===== config.mk =====
export PLATFORM = ihp-sg13g2
export DESIGN_NAME = control_unit_flat
export DESIGN_NICKNAME = d
export VERILOG_FILES = /design/src/rtl/control_unit_if.sv /design/src/rtl/control_unit.sv /design/src/flat_wrapper.sv
export SDC_FILE = /design/constraint.sdc
export NUM_CORES = 1
export LEC_CHECK = 0
export CAP_MARGIN = 20
export CORE_MARGIN = 20
export CORE_UTILIZATION = 51
export CTS_BUF_LIST = sg13g2_buf_8 sg13g2_buf_16
export CTS_CLUSTER_SIZE = 8
export DETAILED_ROUTE_END_ITERATION = 6
export DONT_BUFFER_PORTS = 1
export PLACE_DENSITY = 0.7
export SLEW_MARGIN = 10
export SYNTH_ARGS = -nofsm -noshare
export SYNTH_HDL_FRONTEND = slang
export SYNTH_SLANG_ARGS = --single-unit
export TNS_END_PERCENT = 20

===== constraint.sdc =====
create_clock -name CLK -period 1.4 [get_ports CLK]
set_input_delay 0.28 -clock CLK [delete_from_list [all_inputs] [get_ports CLK]]
set_output_delay 0.28 -clock CLK [all_outputs]
set_load 0.02 [all_outputs]

===== src/rtl/control_unit_if.sv =====
// Datapath <-> control unit bundle: instruction/flags/MFC in, every datapath control out.
// master = control unit side, slave = datapath side.
interface control_unit_if;
    logic [31:0] IR_Out;
    logic [3:0]  Flags;
    logic        MFC;

    logic MFA, RW_RAM, SALU, RF_CLR, RF_RW, SSAB, SSOP, SMA, STA;
    logic MAR_EN, SR_EN, SE_EN, MDR_EN, SHT_EN, IR_EN, SGN_EN;
    logic [1:0] DataSize, WRA, SRA, SRB, SISE, SALUB;
    logic [3:0] ALUA;
    logic [4:0] STATE;
    logic       FAULT;

    modport master (
        input  IR_Out, Flags, MFC,
        output MFA, RW_RAM, SALU, RF_CLR, RF_RW, SSAB, SSOP, SMA, STA,
               MAR_EN, SR_EN, SE_EN, MDR_EN, SHT_EN, IR_EN, SGN_EN,
               DataSize, WRA, SRA, SRB, SISE, SALUB, ALUA, STATE, FAULT
    );

    modport slave (
        output IR_Out, Flags, MFC,
        input  MFA, RW_RAM, SALU, RF_CLR, RF_RW, SSAB, SSOP, SMA, STA,
               MAR_EN, SR_EN, SE_EN, MDR_EN, SHT_EN, IR_EN, SGN_EN,
               DataSize, WRA, SRA, SRB, SISE, SALUB, ALUA, STATE, FAULT
    );
endinterface


===== src/rtl/control_unit.sv =====
// Moore FSM sequencing the multi-cycle ARM datapath (fetch/decode/cond/execute)
// with a memory-wait watchdog that traps to HALT when MFC never arrives.
module control_unit #(
    parameter int MEM_TIMEOUT = 15
) (
    input  logic          CLK,
    input  logic          CLR,
    control_unit_if.master bus
);
    typedef enum logic [4:0] {
        S_RESET  = 5'd0,  S_FETCH1 = 5'd1,  S_FETCH2 = 5'd2,  S_FETCH3 = 5'd3,
        S_FETCH4 = 5'd4,  S_DECODE = 5'd5,  S_DP     = 5'd6,  S_MEM1   = 5'd7,
        S_LD1    = 5'd8,  S_LD2    = 5'd9,  S_ST1    = 5'd10, S_ST2    = 5'd11,
        S_BL1    = 5'd12, S_BR1    = 5'd13, S_HALT   = 5'd31
    } state_t;

    localparam logic [3:0] ALU_ADD = 4'b0100;
    localparam logic [3:0] ALU_SUB = 4'b0010;
    localparam logic [3:0] ALU_MOV = 4'b1101;

    state_t      state, dec_next, wait_next;
    logic [7:0]  wdog;
    logic        fault;
    logic        wd_expire;
    logic [31:0] ir;
    logic        unused_ir;

    assign ir        = bus.IR_Out;
    assign unused_ir = ^{ir[21], ir[19:0]};
    assign wd_expire = (wdog == 8'(MEM_TIMEOUT - 1));

    function automatic logic cond_pass(input logic [3:0] cc, input logic [3:0] f);
        logic n, z, c, v;
        {n, z, c, v} = f;
        case (cc)
            4'h0:    cond_pass = z;
            4'h1:    cond_pass = !z;
            4'h2:    cond_pass = c;
            4'h3:    cond_pass = !c;
            4'h4:    cond_pass = n;
            4'h5:    cond_pass = !n;
            4'h6:    cond_pass = v;
            4'h7:    cond_pass = !v;
            4'h8:    cond_pass = c && !z;
            4'h9:    cond_pass = !c || z;
            4'hA:    cond_pass = (n == v);
            4'hB:    cond_pass = (n != v);
            4'hC:    cond_pass = !z && (n == v);
            4'hD:    cond_pass = z || (n != v);
            4'hE:    cond_pass = 1'b1;
            default: cond_pass = 1'b0;
        endcase
    endfunction

    always_comb begin
        dec_next = S_FETCH1;
        if (!cond_pass(ir[31:28], bus.Flags))  dec_next = S_FETCH1;
        else if (ir[27:26] == 2'b00)           dec_next = S_DP;
        else if (ir[27:25] == 3'b010)          dec_next = S_MEM1;
        else if (ir[27:25] == 3'b101)          dec_next = ir[24] ? S_BL1 : S_BR1;
    end

    always_comb begin
        case (state)
            S_FETCH3: wait_next = S_FETCH4;
            S_LD1:    wait_next = S_LD2;
            default:  wait_next = S_FETCH1;
        endcase
    end

    // Watchdog is zeroed in every non-wait state, which covers both entry and exit.
    always_ff @(posedge CLK) begin
        if (CLR) begin
            state <= S_RESET;
            fault <= 1'b0;
            wdog  <= '0;
        end else begin
            wdog <= '0;
            case (state)
                S_RESET:  state <= S_FETCH1;
                S_FETCH1: state <= S_FETCH2;
                S_FETCH2: state <= S_FETCH3;
                S_FETCH3, S_LD1, S_ST2: begin
                    if (bus.MFC) begin
                        state <= wait_next;
                    end else if (wd_expire) begin
                        state <= S_HALT;
                        fault <= 1'b1;
                    end else begin
                        wdog <= wdog + 8'd1;
                    end
                end
                S_FETCH4: state <= S_DECODE;
                S_DECODE: state <= dec_next;
                S_DP:     state <= S_FETCH1;
                S_MEM1:   state <= ir[20] ? S_LD1 : S_ST1;
                S_LD2:    state <= S_FETCH1;
                S_ST1:    state <= S_ST2;
                S_BL1:    state <= S_BR1;
                S_BR1:    state <= S_FETCH1;
                S_HALT:   state <= S_HALT;
                default:  state <= S_RESET;
            endcase
        end
    end

    always_comb begin
        bus.MFA = 1'b0;    bus.RW_RAM = 1'b0; bus.SALU = 1'b0;   bus.RF_CLR = 1'b0;
        bus.RF_RW = 1'b0;  bus.SSAB = 1'b0;   bus.SSOP = 1'b0;   bus.SMA = 1'b0;
        bus.STA = 1'b0;    bus.MAR_EN = 1'b0; bus.SR_EN = 1'b0;  bus.SE_EN = 1'b0;
        bus.MDR_EN = 1'b0; bus.SHT_EN = 1'b0; bus.IR_EN = 1'b0;  bus.SGN_EN = 1'b0;
        bus.DataSize = 2'b00; bus.WRA = 2'd0; bus.SRA = 2'd0;    bus.SRB = 2'd0;
        bus.SISE = 2'd0;   bus.SALUB = 2'd0;  bus.ALUA = 4'b0000;
        bus.STATE = state;
        bus.FAULT = fault;
        case (state)
            S_RESET:  bus.RF_CLR = 1'b1;
            S_FETCH1: begin
                bus.SRB = 2'd1; bus.SSOP = 1'b1; bus.SALUB = 2'd3;
                bus.ALUA = ALU_MOV; bus.MAR_EN = 1'b1;
            end
            S_FETCH2: begin
                bus.SRA = 2'd1; bus.SALUB = 2'd1; bus.ALUA = ALU_ADD; bus.WRA = 2'd1;
                bus.RF_RW = 1'b1; bus.MFA = 1'b1; bus.RW_RAM = 1'b1; bus.DataSize = 2'b10;
            end
            S_FETCH3: begin
                bus.MFA = 1'b1; bus.RW_RAM = 1'b1; bus.DataSize = 2'b10;
                bus.SMA = 1'b1; bus.MDR_EN = 1'b1;
            end
            S_FETCH4: bus.IR_EN = 1'b1;
            S_DP: begin
                bus.SALU = 1'b1; bus.SALUB = 2'd3; bus.SHT_EN = 1'b1;
                bus.SR_EN = ir[20];
                bus.RF_RW = (ir[24:23] != 2'b10);   // TST/TEQ/CMP/CMN only set flags
                if (ir[25]) begin
                    bus.SE_EN = 1'b1;
                end else begin
                    bus.SSOP = 1'b1; bus.SRB = 2'd3; bus.SSAB = 1'b1;
                end
            end
            S_MEM1: begin
                bus.SE_EN = 1'b1; bus.SISE = 2'd1; bus.SALUB = 2'd3; bus.MAR_EN = 1'b1;
                bus.ALUA = ir[23] ? ALU_ADD : ALU_SUB;
            end
            S_LD1: begin
                bus.MFA = 1'b1; bus.RW_RAM = 1'b1; bus.SMA = 1'b1; bus.MDR_EN = 1'b1;
                bus.DataSize = ir[22] ? 2'b00 : 2'b10;
            end
            S_LD2: begin
                bus.ALUA = ALU_MOV; bus.RF_RW = 1'b1;
            end
            S_ST1: begin
                bus.SRB = 2'd2; bus.SSOP = 1'b1; bus.SALUB = 2'd3;
                bus.ALUA = ALU_MOV; bus.MDR_EN = 1'b1;
            end
            S_ST2: begin
                bus.MFA = 1'b1; bus.DataSize = ir[22] ? 2'b00 : 2'b10;
            end
            S_BL1: begin
                bus.SRB = 2'd1; bus.SSOP = 1'b1; bus.SALUB = 2'd3;
                bus.ALUA = ALU_MOV; bus.WRA = 2'd2; bus.RF_RW = 1'b1;
            end
            S_BR1: begin
                bus.SRA = 2'd1; bus.SALUB = 2'd2; bus.ALUA = ALU_ADD;
                bus.WRA = 2'd1; bus.RF_RW = 1'b1;
            end
            default: ;
        endcase
    end
endmodule


===== src/flat_wrapper.sv =====
// flat-port wrapper written by rule: the top's interface ports become plain ports
module control_unit_flat 
#(
    parameter int MEM_TIMEOUT = 15
)
  (CLK, CLR, bus_IR_Out, bus_Flags, bus_MFC, bus_MFA, bus_RW_RAM, bus_SALU, bus_RF_CLR, bus_RF_RW, bus_SSAB, bus_SSOP, bus_SMA, bus_STA, bus_MAR_EN, bus_SR_EN, bus_SE_EN, bus_MDR_EN, bus_SHT_EN, bus_IR_EN, bus_SGN_EN, bus_DataSize, bus_WRA, bus_SRA, bus_SRB, bus_SISE, bus_SALUB, bus_ALUA, bus_STATE, bus_FAULT);
  control_unit_if bus_i ();
  input  logic CLK;
  input  logic CLR;
  input wire logic [$bits(bus_i.IR_Out)-1:0] bus_IR_Out;
  input wire logic [$bits(bus_i.Flags)-1:0] bus_Flags;
  input wire logic [$bits(bus_i.MFC)-1:0] bus_MFC;
  output wire logic [$bits(bus_i.MFA)-1:0] bus_MFA;
  output wire logic [$bits(bus_i.RW_RAM)-1:0] bus_RW_RAM;
  output wire logic [$bits(bus_i.SALU)-1:0] bus_SALU;
  output wire logic [$bits(bus_i.RF_CLR)-1:0] bus_RF_CLR;
  output wire logic [$bits(bus_i.RF_RW)-1:0] bus_RF_RW;
  output wire logic [$bits(bus_i.SSAB)-1:0] bus_SSAB;
  output wire logic [$bits(bus_i.SSOP)-1:0] bus_SSOP;
  output wire logic [$bits(bus_i.SMA)-1:0] bus_SMA;
  output wire logic [$bits(bus_i.STA)-1:0] bus_STA;
  output wire logic [$bits(bus_i.MAR_EN)-1:0] bus_MAR_EN;
  output wire logic [$bits(bus_i.SR_EN)-1:0] bus_SR_EN;
  output wire logic [$bits(bus_i.SE_EN)-1:0] bus_SE_EN;
  output wire logic [$bits(bus_i.MDR_EN)-1:0] bus_MDR_EN;
  output wire logic [$bits(bus_i.SHT_EN)-1:0] bus_SHT_EN;
  output wire logic [$bits(bus_i.IR_EN)-1:0] bus_IR_EN;
  output wire logic [$bits(bus_i.SGN_EN)-1:0] bus_SGN_EN;
  output wire logic [$bits(bus_i.DataSize)-1:0] bus_DataSize;
  output wire logic [$bits(bus_i.WRA)-1:0] bus_WRA;
  output wire logic [$bits(bus_i.SRA)-1:0] bus_SRA;
  output wire logic [$bits(bus_i.SRB)-1:0] bus_SRB;
  output wire logic [$bits(bus_i.SISE)-1:0] bus_SISE;
  output wire logic [$bits(bus_i.SALUB)-1:0] bus_SALUB;
  output wire logic [$bits(bus_i.ALUA)-1:0] bus_ALUA;
  output wire logic [$bits(bus_i.STATE)-1:0] bus_STATE;
  output wire logic [$bits(bus_i.FAULT)-1:0] bus_FAULT;
  assign bus_i.IR_Out = bus_IR_Out;
  assign bus_i.Flags = bus_Flags;
  assign bus_i.MFC = bus_MFC;
  assign bus_MFA = bus_i.MFA;
  assign bus_RW_RAM = bus_i.RW_RAM;
  assign bus_SALU = bus_i.SALU;
  assign bus_RF_CLR = bus_i.RF_CLR;
  assign bus_RF_RW = bus_i.RF_RW;
  assign bus_SSAB = bus_i.SSAB;
  assign bus_SSOP = bus_i.SSOP;
  assign bus_SMA = bus_i.SMA;
  assign bus_STA = bus_i.STA;
  assign bus_MAR_EN = bus_i.MAR_EN;
  assign bus_SR_EN = bus_i.SR_EN;
  assign bus_SE_EN = bus_i.SE_EN;
  assign bus_MDR_EN = bus_i.MDR_EN;
  assign bus_SHT_EN = bus_i.SHT_EN;
  assign bus_IR_EN = bus_i.IR_EN;
  assign bus_SGN_EN = bus_i.SGN_EN;
  assign bus_DataSize = bus_i.DataSize;
  assign bus_WRA = bus_i.WRA;
  assign bus_SRA = bus_i.SRA;
  assign bus_SRB = bus_i.SRB;
  assign bus_SISE = bus_i.SISE;
  assign bus_SALUB = bus_i.SALUB;
  assign bus_ALUA = bus_i.ALUA;
  assign bus_STATE = bus_i.STATE;
  assign bus_FAULT = bus_i.FAULT;
  control_unit #(.MEM_TIMEOUT(MEM_TIMEOUT)) u_core (.CLK(CLK), .CLR(CLR), .bus(bus_i));
endmodule

==> results of run 1 <==
-- state kept, by name, indices dropped and copies added (netlist names) --
| name | cells |
|---|---|
| u_core.bus.FAULT | 1 |
| u_core.wdog | 8 |
| u_core.bus.STATE | 5 |
-- cell usage in the layout, fill, tap and decap left out, types with 3 or more instances in the layout --
cell type,n
a22oi_1,6
buf_8,3
nor4_1,3
xnor2_1,5
tielo,5
tiehi,14
nand4_1,3
inv_1,12
nand2b_2,3
buf_2,19
nand2_1,15
nand2b_1,9
nor2_1,37
and2_1,3
nand3_1,7
xor2_1,6
o21ai_1,24
a21oi_1,18
buf_1,21
nor3_1,12
dfrbpq_1,12
or2_1,6
nor2b_1,4
-- power groups by stage --
stage / registers [uW] / clock network (uW) / logic [uW]
after floorplan: 621 / 0 / 591
after global placement: 616 / 0 / 811
after detailed placement: 615 / 0 / 827
after CTS: 610 / 250 / 831
after global routing: 617 / 263 / 938
final: 615 / 248 / 863
-- path summary, 6_finish.rpt --
path,from,to,slack [ns],cells past startpoint
min reg2reg,u_core.wdog[0],u_core.wdog[0],0.32,1
min,CLR,u_core.bus.FAULT,0.21,1
max reg2reg,u_core.bus.STATE[1],u_core.wdog[7],0.09,7
max,u_core.bus.STATE[1],bus_DataSize[1],0.07,7
-- cell type report --
type	count	share of cell area (%)
Inverter	12	2.18
Multi-Input combinational cell	177	56.6
Clock buffer	3	2.36
Sequential cell	14	23.0
Timing Repair Buffer	41	11.3
Tie cell	19	4.59
-- what timing repair did --
action / in CTS / in global routing
setup buffers: 0 / 2
setup endpoints to repair: 2 / 11
gates resized for setup: 1 / 10
-- cell families (layout without fill, tap and decap cells) --
kind of cell,after synthesis,in the layout,synth area share (%)
multiplexers,2,2,1.39
other,2,19,0.555
buffers and inverters,31,56,9.02
AND/OR/NAND/NOR,113,113,38.1
AO/OA/AOI/OAI,51,51,18.6
XOR/XNOR,11,11,6.10
flip-flops,14,14,26.2
-- through the flow --
step           utilization (%)  cell area, sq um  setup slack [ns]
4_1_cts                   61.3              2960           0.00685
3_5_place_dp              59.7              2890             0.109
6_report                  62.1              3000            0.0668
5_1_grt                   62.1              3000          -0.00669
2_1_floorplan                -              2750            0.0722
3_3_place_gp              59.7              2890             0.151
-- layer usage --
metal,vias up,GRT usage (%)
Metal5,-,0
Metal4,0,0
Metal3,53,10.0
Metal2,751,19.4
Metal1,826,-
-- critical path, delay by kind of cell, from the launching register on --
family / cells / cell delay [ns]
AND/OR/NAND/NOR: 3 / 0.26
AO/OA/AOI/OAI: 1 / 0.04
buffers and inverters: 3 / 0.41
flip-flops: 1 / 0.21
==> impl_summary.txt, run 1 <==
----------------------------------------------------
[Run status]
  Status ... completed

[Worst setup path]
  Category of the most critical setup path ... reg -> out
  Type of origin of the critical path ... register
  Stage delay of the slowest cell on the critical path ... 0.21 ns
  Ordered list of cells on the worst path ... inv_1, buf_1, nand2_2, nor2_1, a21oi_1, nor2_1, buf_2
  Worst endpoint required time ... ~1.1 ns
  Worst-path cell with the longest stage delay ... dfrbpq_1
  Type of element capturing the critical path ... output pin
  Worst-path fanout max ... 8
  Most Frequent Cell on Critical Path ... nor2_1
  CP Data Arrival Time ... 1.05 ns

[Detailed routing]
  Drt pass-1 iters ... 4
  Remaining DRCs ... 0
  Metal4 wirelength from detailed routing ... 236 um
  Via count ... 1630
  Uppermost signal routing layer after detailed routing ... Metal4
  DRT Metal2 WL ... 3460 um
  Via/cell ratio ... 6.13
  Routed wire length on Metal3 ... 2740 um
  Average wire length per cell after detail routing ... 24.2 um
  Iteration-0 DRC count of the detailed router ... 77
  Post-DRT Antenna Nets ... 0
  Sum of routed wire length over all layers ... around 6400 um

[Timing]
  Worst-margin pin slew ... 0.258 ns
  Final Hold Fails ... 0
  # setup viols final ... 0
  Max-fanout violation count ... 0
  Worst Hold Slack ... 0.210 ns
  Total negative slack for setup checks ... 0 ns
  Final cycle utilization of the critical path ... between 90% and 100%
  Headroom to the max-slew limit ... roughly nine tenths
  Number of max-slew violations in the final report ... 0
  Fmax ... 0.750 GHz
  Min Tclk post-route ... between 1 and 1.5 ns
  Setup Skew ... around 0.00073 ns

[Synth]
  Total of warnings raised by yosys ... 1
  Syn avg cell area ... 11.7 sq um
  Sequential element share of the synthesized area ... 26.2%
  Count of mapped cells out of synthesis ... 224
  Cell type contributing the most total cell area after synthesis ... dfrbpq_1
  Flip-flop cell with the highest count after synthesis ... dfrbpq_1
  Synth area leaders ... dfrbpq_1 (26%), nor2_1 (11%), o21ai_1 (8.3%)
  Leading cell type by number of instances after synthesis ... nor2_1
  Most numerous cell types in the synthesized netlist ... nor2_1 (38), o21ai_1 (24), a21oi_1 (18), nand2_1 (16), buf_1 (15)
  Synthesized cell area ... 0.00262 sq mm
  Count of different cell masters after synthesis ... 33
  Number of storage elements in the synthesis netlist ... 14
  Area share of the largest cell type after synthesis ... between 20% and 30%

[Floorplanning]
  Ports placed on the boundary ... 77
  Cell Rows ... 18
  Well-tap cell count ... 0
  Vertical die dimension ... 112 um
  Initial core utilization ... 54.1%
  Std-Cell Core Area ... between 0.004 and 0.005 sq mm
  Die width ... 112 um
  Die area ... 0.0125 sq mm

[CTS]
  Clock Sink Count ... 14
  CTS clk-pin slew, worst paths ... 0.03 ns
  Hold_buf cts ... 0
  Clock Path Buffers ... 2
  Latest clock arrival within the worst-skew pair ... 0.13 ns
  CTS Buf Count ... 3
  Depth of the CTS H-tree ... 1
  Master cell of the clock root buffer ... buf_8
  Clock tree from TritonCTS ... done

[Power and ir drop]
  Relative contribution of sequential cells to total power ... 35.7%
  Total power after layout ... 1730 uW
  Internal power summed over all cells ... around 1100 uW
  Clk network pwr share ... 14.4%
  Switching share of power ... 39.1%
  Maximum vdd drop ... 5.03 mV
  Net Sw Power ... 674 uW
  Power per Cell Area ... 575 mW/mm^2
  Leakage ... about 0.12 uW
  Power share of the combinational group ... 50.0%

[Cells and area]
  Area of the multi-input gates ... 0.00170 sq mm
  Net count reported at finish ... around 310
  Area occupied by registers ... 689 sq um
  FILL cells ... between 200 and 300
  N_diodes ... 0
  Area grow syn2layout ... 14.8%
  Share of cells above drive strength 1 ... a little over an eighth
  Non-filler instance count after layout ... between 200 and 300

[Global routing]
  Global route overflow ... 0
  Number of global-route vias before repair ... between 1500 and 2000
  Overall Global Routing Usage ... 7.04%
  Maximum number of pins on one net before global-route repair ... 9
  Antenna violations before repair ... 0
  Global-route wire length before repair ... 9900 um

[Placed design]
  Final HPWL DP ... between 5000 and 6000 um
  # port buffers ... 0
  Final weighted congestion in routability-driven placement ... 0.524
  Cell Count Post-Placement ... 261

[Job]
  Count of max-cap constraint violations ... 0

[Hold path]
  Worst min-delay path class ... in -> reg

----------------------------------------------------
No activity file was read; power rests on OpenSTA's default activity.
==> inputs of run 2 (changes only) <==
CORE_UTILIZATION = 60   (was 51)
PLACE_DENSITY = 0.8   (was 0.7)
==> impl_summary.txt, run 2 (synthesis results as in run 1) <==
----------------------------------------------------
[Worst setup path]
  Type of origin of the critical path ... register
  RR Startpoint ... u_core.bus.STATE[1]
  Register-to-register setup slack ... 0.10 ns
  Path depth of the worst reg2reg path ... 7
  CP Data Arrival Time ... between 1 and 1.5 ns
  Category of the most critical setup path ... reg -> out
  Type of element capturing the critical path ... output pin
  Worst-path fanout max ... 8
  Worst reg2reg path endpoint ... u_core.wdog[1]
  Worst endpoint required time ... 1.12 ns

[Power and ir drop]
  Clk network pwr share ... 14.2%
  Power per Cell Area ... 565 mW/mm^2
  Internal power summed over all cells ... 1060 uW
  Net Sw Power ... about 670 uW
  Leakage ... 0.0703 uW
  Power share of the combinational group ... 49.6%
  Maximum vdd drop ... 5.45 mV
  Relative contribution of sequential cells to total power ... a little over a third
  Switching share of power ... 38.7%

[Timing]
  Setup Skew ... 0.000708 ns
  RSZ-0062 raised after global routing ... yes
  Worst-margin pin slew ... approximately 0.27 ns
  Fmax ... 0.754 GHz
  Final cycle utilization of the critical path ... 94.8%
  Max-fanout violation count ... 0
  Number of max-slew violations in the final report ... 0
  Final Hold Fails ... 0
  Headroom to the max-slew limit ... 89.4%
  # setup viols final ... 0
  Worst Setup Slack, final ... about 0.073 ns
  Min Tclk post-route ... 1.33 ns

[Run status]
  Status ... completed

[Global routing]
  Global route overflow ... 0
  Number of global-route vias before repair ... 1570
  Maximum number of pins on one net before global-route repair ... 9
  Global-route wire length before repair ... slightly below 10000 um
  Overall Global Routing Usage ... roughly 7.9%
  Antenna violations before repair ... 0

[Floorplanning]
  Vertical die dimension ... 106 um
  Die width ... 106 um
  Die area ... roughly 0.011 sq mm
  Well-tap cell count ... 0
  Cell Rows ... 16
  Ports placed on the boundary ... 77
  Std-Cell Core Area ... 0.00398 sq mm
  Initial core utilization ... 65.8%

[Cells and area]
  Net count reported at finish ... 310
  Most flops, register ... u_core.wdog
  FILL cells ... just under 200
  Share of cells above drive strength 1 ... 14.5%
  Non-filler instance count after layout ... about 270
  Area grow syn2layout ... 17.1%
  Final Util ... 77.1%
  Most frequent standard cell in the layout excluding fill and tap cells ... nor2_1
  N_diodes ... 0
  Commonest cells after routing, fill and taps aside ... nor2_1 (38), o21ai_1 (24), buf_1 (23)
  Number of flip-flops in the largest register ... 8

[Hold path]
  Worst min-delay path class ... in -> reg
  Hold worst-path end ... u_core.bus.FAULT
  Number of instances on the worst hold path ... 1
  Hold Crit Start ... CLR

[Detailed routing]
  Via count ... roughly 1600
  Drt pass-1 iters ... 5
  DRT Metal2 WL ... 3130 um
  Routed wire length on Metal3 ... 2840 um
  Average wire length per cell after detail routing ... 23.1 um
  Remaining DRCs ... 0
  Uppermost signal routing layer after detailed routing ... Metal4
  Sum of routed wire length over all layers ... 6220 um
  Via/cell ratio ... 6.13
  Metal4 wirelength from detailed routing ... ~250 um
  Iteration-0 DRC count of the detailed router ... between 150 and 200
  Post-DRT Antenna Nets ... 0

[Placed design]
  Final HPWL DP ... 5170 um
  Final weighted congestion in routability-driven placement ... 0.530
  Worst setup slack after placement ... between 0.1 and 0.15 ns
  Cell Count Post-Placement ... 264
  # port buffers ... 0

[CTS]
  Clock tree from TritonCTS ... done
  Depth of the CTS H-tree ... 1
  Latest clock arrival within the worst-skew pair ... 0.13 ns
  Master cell of the clock root buffer ... buf_8
  CTS clk-pin slew, worst paths ... 0.03 ns
  Clock Sink Count ... 14
  CTS Buf Count ... 3
  Clock Path Buffers ... 2

[Job]
  Count of max-cap constraint violations ... 0

----------------------------------------------------
run 2: how the worst max path moves through the flow:
stage,from,end,cells after the start
global route,u_core.bus.STATE[1],u_core.wdog[1],7
detailed placement,u_core.bus.STATE[1],bus_DataSize[1],7
global placement,u_core.bus.STATE[1],u_core.wdog[5],7
CTS,u_core.bus.STATE[3],bus_SSOP,8
finish,u_core.bus.STATE[3],bus_SSOP,8
floorplan,u_core.bus.STATE[1],bus_ALUA[2],7
run 2: per-layer routing:
layer   vias to the layer above  GRT usage [%]
Metal5                        -              0
Metal1                      834              -
Metal2                      748           20.3
Metal4                        0              0
Metal3                       66           12.2
run 2: timing repair:
| item | 4_1_cts | 5_1_grt |
|---|---|---|
| pin swaps | 0 | 2 |
| setup buffers | 0 | 2 |
| hold buffers | 0 | 0 |
| gates resized for setup | 1 | 15 |
| endpoints found under the setup margin | 1 | 26 |
run 2: final cells by class:
class	instances	area, sq um	area share, %
clock buffers	3	70.8	2.31
flip-flops and latches	14	691	22.6
multi-input cells	177	1710	55.8
tie cells	19	138	4.50
inverters	12	67.1	2.19
repair buffers	44	388	12.7
run 2: worst max-delay path: stages (launching register included):
cell and delay, ns:
dfrbpq_2 0.21, buf_8 0.10, nand2b_2 0.12, o21ai_1 0.14, a21oi_1 0.09, nor2_1 0.06, nor2_1 0.04, nor2_1 0.05
buf_2 0.10
run 2: power groups by stage:
stage          Clock, uW  Sequential (uW)  Combinational, uW
2_1_floorplan          0              621                591
3_3_place_gp           0              621                796
3_5_place_dp           0              622                819
4_1_cts              252              617                823
5_1_grt              263              629                948
6_report             245              627                858
run 2: through the flow:
stage	setup TNS, ns	cell area (sq um)	hold slack, ns	total power (uW)
2_1_floorplan	0	2750	0.279	1210
3_3_place_gp	0	2920	0.299	1420
3_5_place_dp	0	2920	0.308	1440
4_1_cts	0	3000	0.202	1690
5_1_grt	-0.0995	3060	0.205	1840
6_report	0	3060	0.204	1730
==> inputs of run 3 (changes only) <==
ABC_AREA = 1   (was not set)
CORE_AREA = 20 20 83 86   (was not set)
CORE_MARGIN = not set   (was 20)
CORE_UTILIZATION = not set   (was 60)
DIE_AREA = 0 0 103 106   (was not set)
PLACE_DENSITY = 0.77   (was 0.8)
REMOVE_ABC_BUFFERS = 1   (was not set)
==> impl_summary.txt, run 3 <==
----------------------------------------------------
[CTS]
  Master cell of the clock root buffer ... buf_8
  Hold_buf cts ... 0
  Clock Path Buffers ... 2
  Latest clock arrival within the worst-skew pair ... 0.13 ns
  CTS Buf Count ... 3
  Depth of the CTS H-tree ... 1
  Clock Sink Count ... 14
  CTS clk-pin slew, worst paths ... 0.03 ns
  Clock tree from TritonCTS ... done

[Timing]
  Worst Hold Slack ... between 0.2 and 0.25 ns
  # setup viols final ... 0
  RSZ-0062 raised after global routing ... yes
  Final Hold Fails ... 0
  Min Tclk post-route ... roughly 1.3 ns
  Max-fanout violation count ... 0
  Fmax ... 0.743 GHz
  Worst-margin pin slew ... roughly 0.27 ns
  Number of max-slew violations in the final report ... 0
  Final cycle utilization of the critical path ... 96.2%
  Headroom to the max-slew limit ... 89.2%
  Total negative slack for setup checks ... 0 ns
  Worst Setup Slack, final ... 0.0538 ns
  Setup Skew ... 0.000230 ns

[Global routing]
  Maximum number of pins on one net before global-route repair ... 9
  Antenna violations before repair ... 0
  Busiest layer in global routing ... Metal2
  Overall Global Routing Usage ... 6.67%
  Routing usage on Metal3 ... under 10%
  Global route overflow ... 0
  Metal2 track utilization from global routing ... 18.4%
  Number of global-route vias before repair ... 1259
  Global-route wire length before repair ... 8110 um
  Global Route Metal4 Usage ... 0%

[Floorplanning]
  Well-tap cell count ... 0
  Initial core utilization ... 59.3%
  Die width ... 103 um
  Ports placed on the boundary ... 77
  Cell Rows ... 16
  Die area ... 0.0109 sq mm
  Std-Cell Core Area ... 0.00377 sq mm
  Vertical die dimension ... 106 um

[Detailed routing]
  Post-DRT Antenna Nets ... 0
  Via/cell ratio ... ~5.7
  Drt pass-1 iters ... 4
  Sum of routed wire length over all layers ... 5030 um
  Remaining DRCs ... 0
  Via count ... 1330
  Average wire length per cell after detail routing ... 21.6 um
  Iteration-0 DRC count of the detailed router ... 90

[Cells and area]
  Most flops, register ... u_core.wdog
  Share of cells above drive strength 1 ... 19.3%
  FILL cells ... 204
  Area of the multi-input gates ... approximately 0.0013 sq mm
  N_diodes ... 0
  Commonest cells after routing, fill and taps aside ... nand2_1 (40), inv_1 (32), nor2_1 (22)
  Area grow syn2layout ... 14.8%
  Area occupied by registers ... 691 sq um
  Non-filler instance count after layout ... 233
  Most frequent standard cell in the layout excluding fill and tap cells ... nand2_1
  Number of flip-flops in the largest register ... 8
  Net count reported at finish ... roughly 270

[Worst setup path]
  Worst endpoint required time ... around 1.1 ns
  Worst-path fanout max ... 5
  Type of element capturing the critical path ... output pin
  CP Data Arrival Time ... 1.07 ns
  Category of the most critical setup path ... reg -> out
  Type of origin of the critical path ... register

[Synth]
  Syn avg cell area ... 10.9 sq um
  Area share of the largest cell type after synthesis ... 30.6%
  Synthesized cell area ... 0.00224 sq mm
  Total of warnings raised by yosys ... 1
  Synth area leaders ... dfrbpq_1 (31%), nand2_1 (15%), nor2_1 (8.4%)
  Leading cell type by number of instances after synthesis ... nand2_1
  Cell type contributing the most total cell area after synthesis ... dfrbpq_1
  Most numerous cell types in the synthesized netlist ... nand2_1 (45), inv_1 (33), nor2_1 (26), nand3_1 (18), dfrbpq_1 (14)
  Count of different cell masters after synthesis ... 23
  Number of storage elements in the synthesis netlist ... 14
  Count of mapped cells out of synthesis ... 205
  Sequential element share of the synthesized area ... 30.6%
  Flip-flop cell with the highest count after synthesis ... dfrbpq_1

[Placed design]
  # port buffers ... 0
  Final weighted congestion in routability-driven placement ... approximately 0.53
  Final HPWL DP ... 4360 um
  Worst setup slack after placement ... 0.0883 ns
  Cell Count Post-Placement ... 228

[Run status]
  Status ... completed

[Power and ir drop]
  Maximum vdd drop ... just over 9 mV
  Power per Cell Area ... 629 mW/mm^2
  Leakage ... ~0.087 uW
  Total power after layout ... 1620 uW

[Hold path]
  Worst min-delay path class ... in -> reg

[Job]
  Count of max-cap constraint violations ... 0

----------------------------------------------------
run 3: changes by cell type in the layout (fill, tap and decap cells not counted), sizes merged, moves of 5 or more:
cell,delta
nand2,+33
buf,-28
inv,+28
o21ai,-18
nand2b,-11
nand3,+11
a21oi,-9
nor2,-7
a22oi,-6
or2,-6
xnor2,-5
run 3: timing repair:
| item | 4_1_cts | 5_1_grt |
|---|---|---|
| endpoints found under the setup margin | 3 | 14 |
| setup buffers | 0 | 2 |
| resized for setup | 5 | 10 |
| pin swaps | 0 | 1 |
| gates cloned | 0 | 0 |
run 3: final timing paths:
check | slack (ns) | start | cells past startpoint | to
min | 0.20 | CLR | 1 | u_core.bus.FAULT
max | 0.05 | u_core.bus.STATE[4] | 4 | bus_DataSize[1]
max reg2reg | 0.13 | u_core.bus.STATE[1] | 11 | u_core.wdog[3]
min reg2reg | 0.29 | u_core.wdog[0] | 1 | u_core.wdog[0]
run 3: layout make-up:
cell class	count	area share [%]
Multi-Input combinational cell	141	50.1
Tie cell	19	5.36
Clock buffer	3	2.75
Timing Repair Buffer	16	5.58
Sequential cell	14	26.9
Inverter	40	9.32
run 3: worst max-delay path, cell delays in order (launching register included):
cell and delay (ns):
dfrbpq_1 0.22, nor3_2 0.15, nand3_1 0.19, and2_1 0.14, o21ai_1 0.24
run 3: power by group:
| part | total [uW] | switching (uW) | internal [uW] |
|---|---|---|---|
| Combinational | 733 | 522 | 212 |
| Sequential | 640 | 37.1 | 603 |
| Clock | 244 | 86.3 | 158 |
| Total | 1620 | 645 | 972 |
run 3: stage by stage:
step | utilization [%] | area [sq um]
4_1_cts | 66.8 | 2520
5_1_grt | 68.1 | 2570
3_3_place_gp | 64.5 | 2430
2_1_floorplan | - | 2300
3_5_place_dp | 64.5 | 2430
6_report | 68.1 | 2570
run 3: per-layer routing:
| metal | vias up | part of all wire (%) | routed length [um] |
|---|---|---|---|
| Metal3 | 48 | 42 | 2110 |
| Metal4 | 0 | 5.3 | 265 |
| Metal2 | 601 | 53 | 2660 |
| Metal5 | - | 0 | 0 |
| Metal1 | 681 | - | - |
run 3: cell families after synthesis:
group	synth area share, %
compound gates	6.48
flops	30.6
other cells	0.648
xor+xnor	1.30
buf+inv	13.2
simple gates	47.7
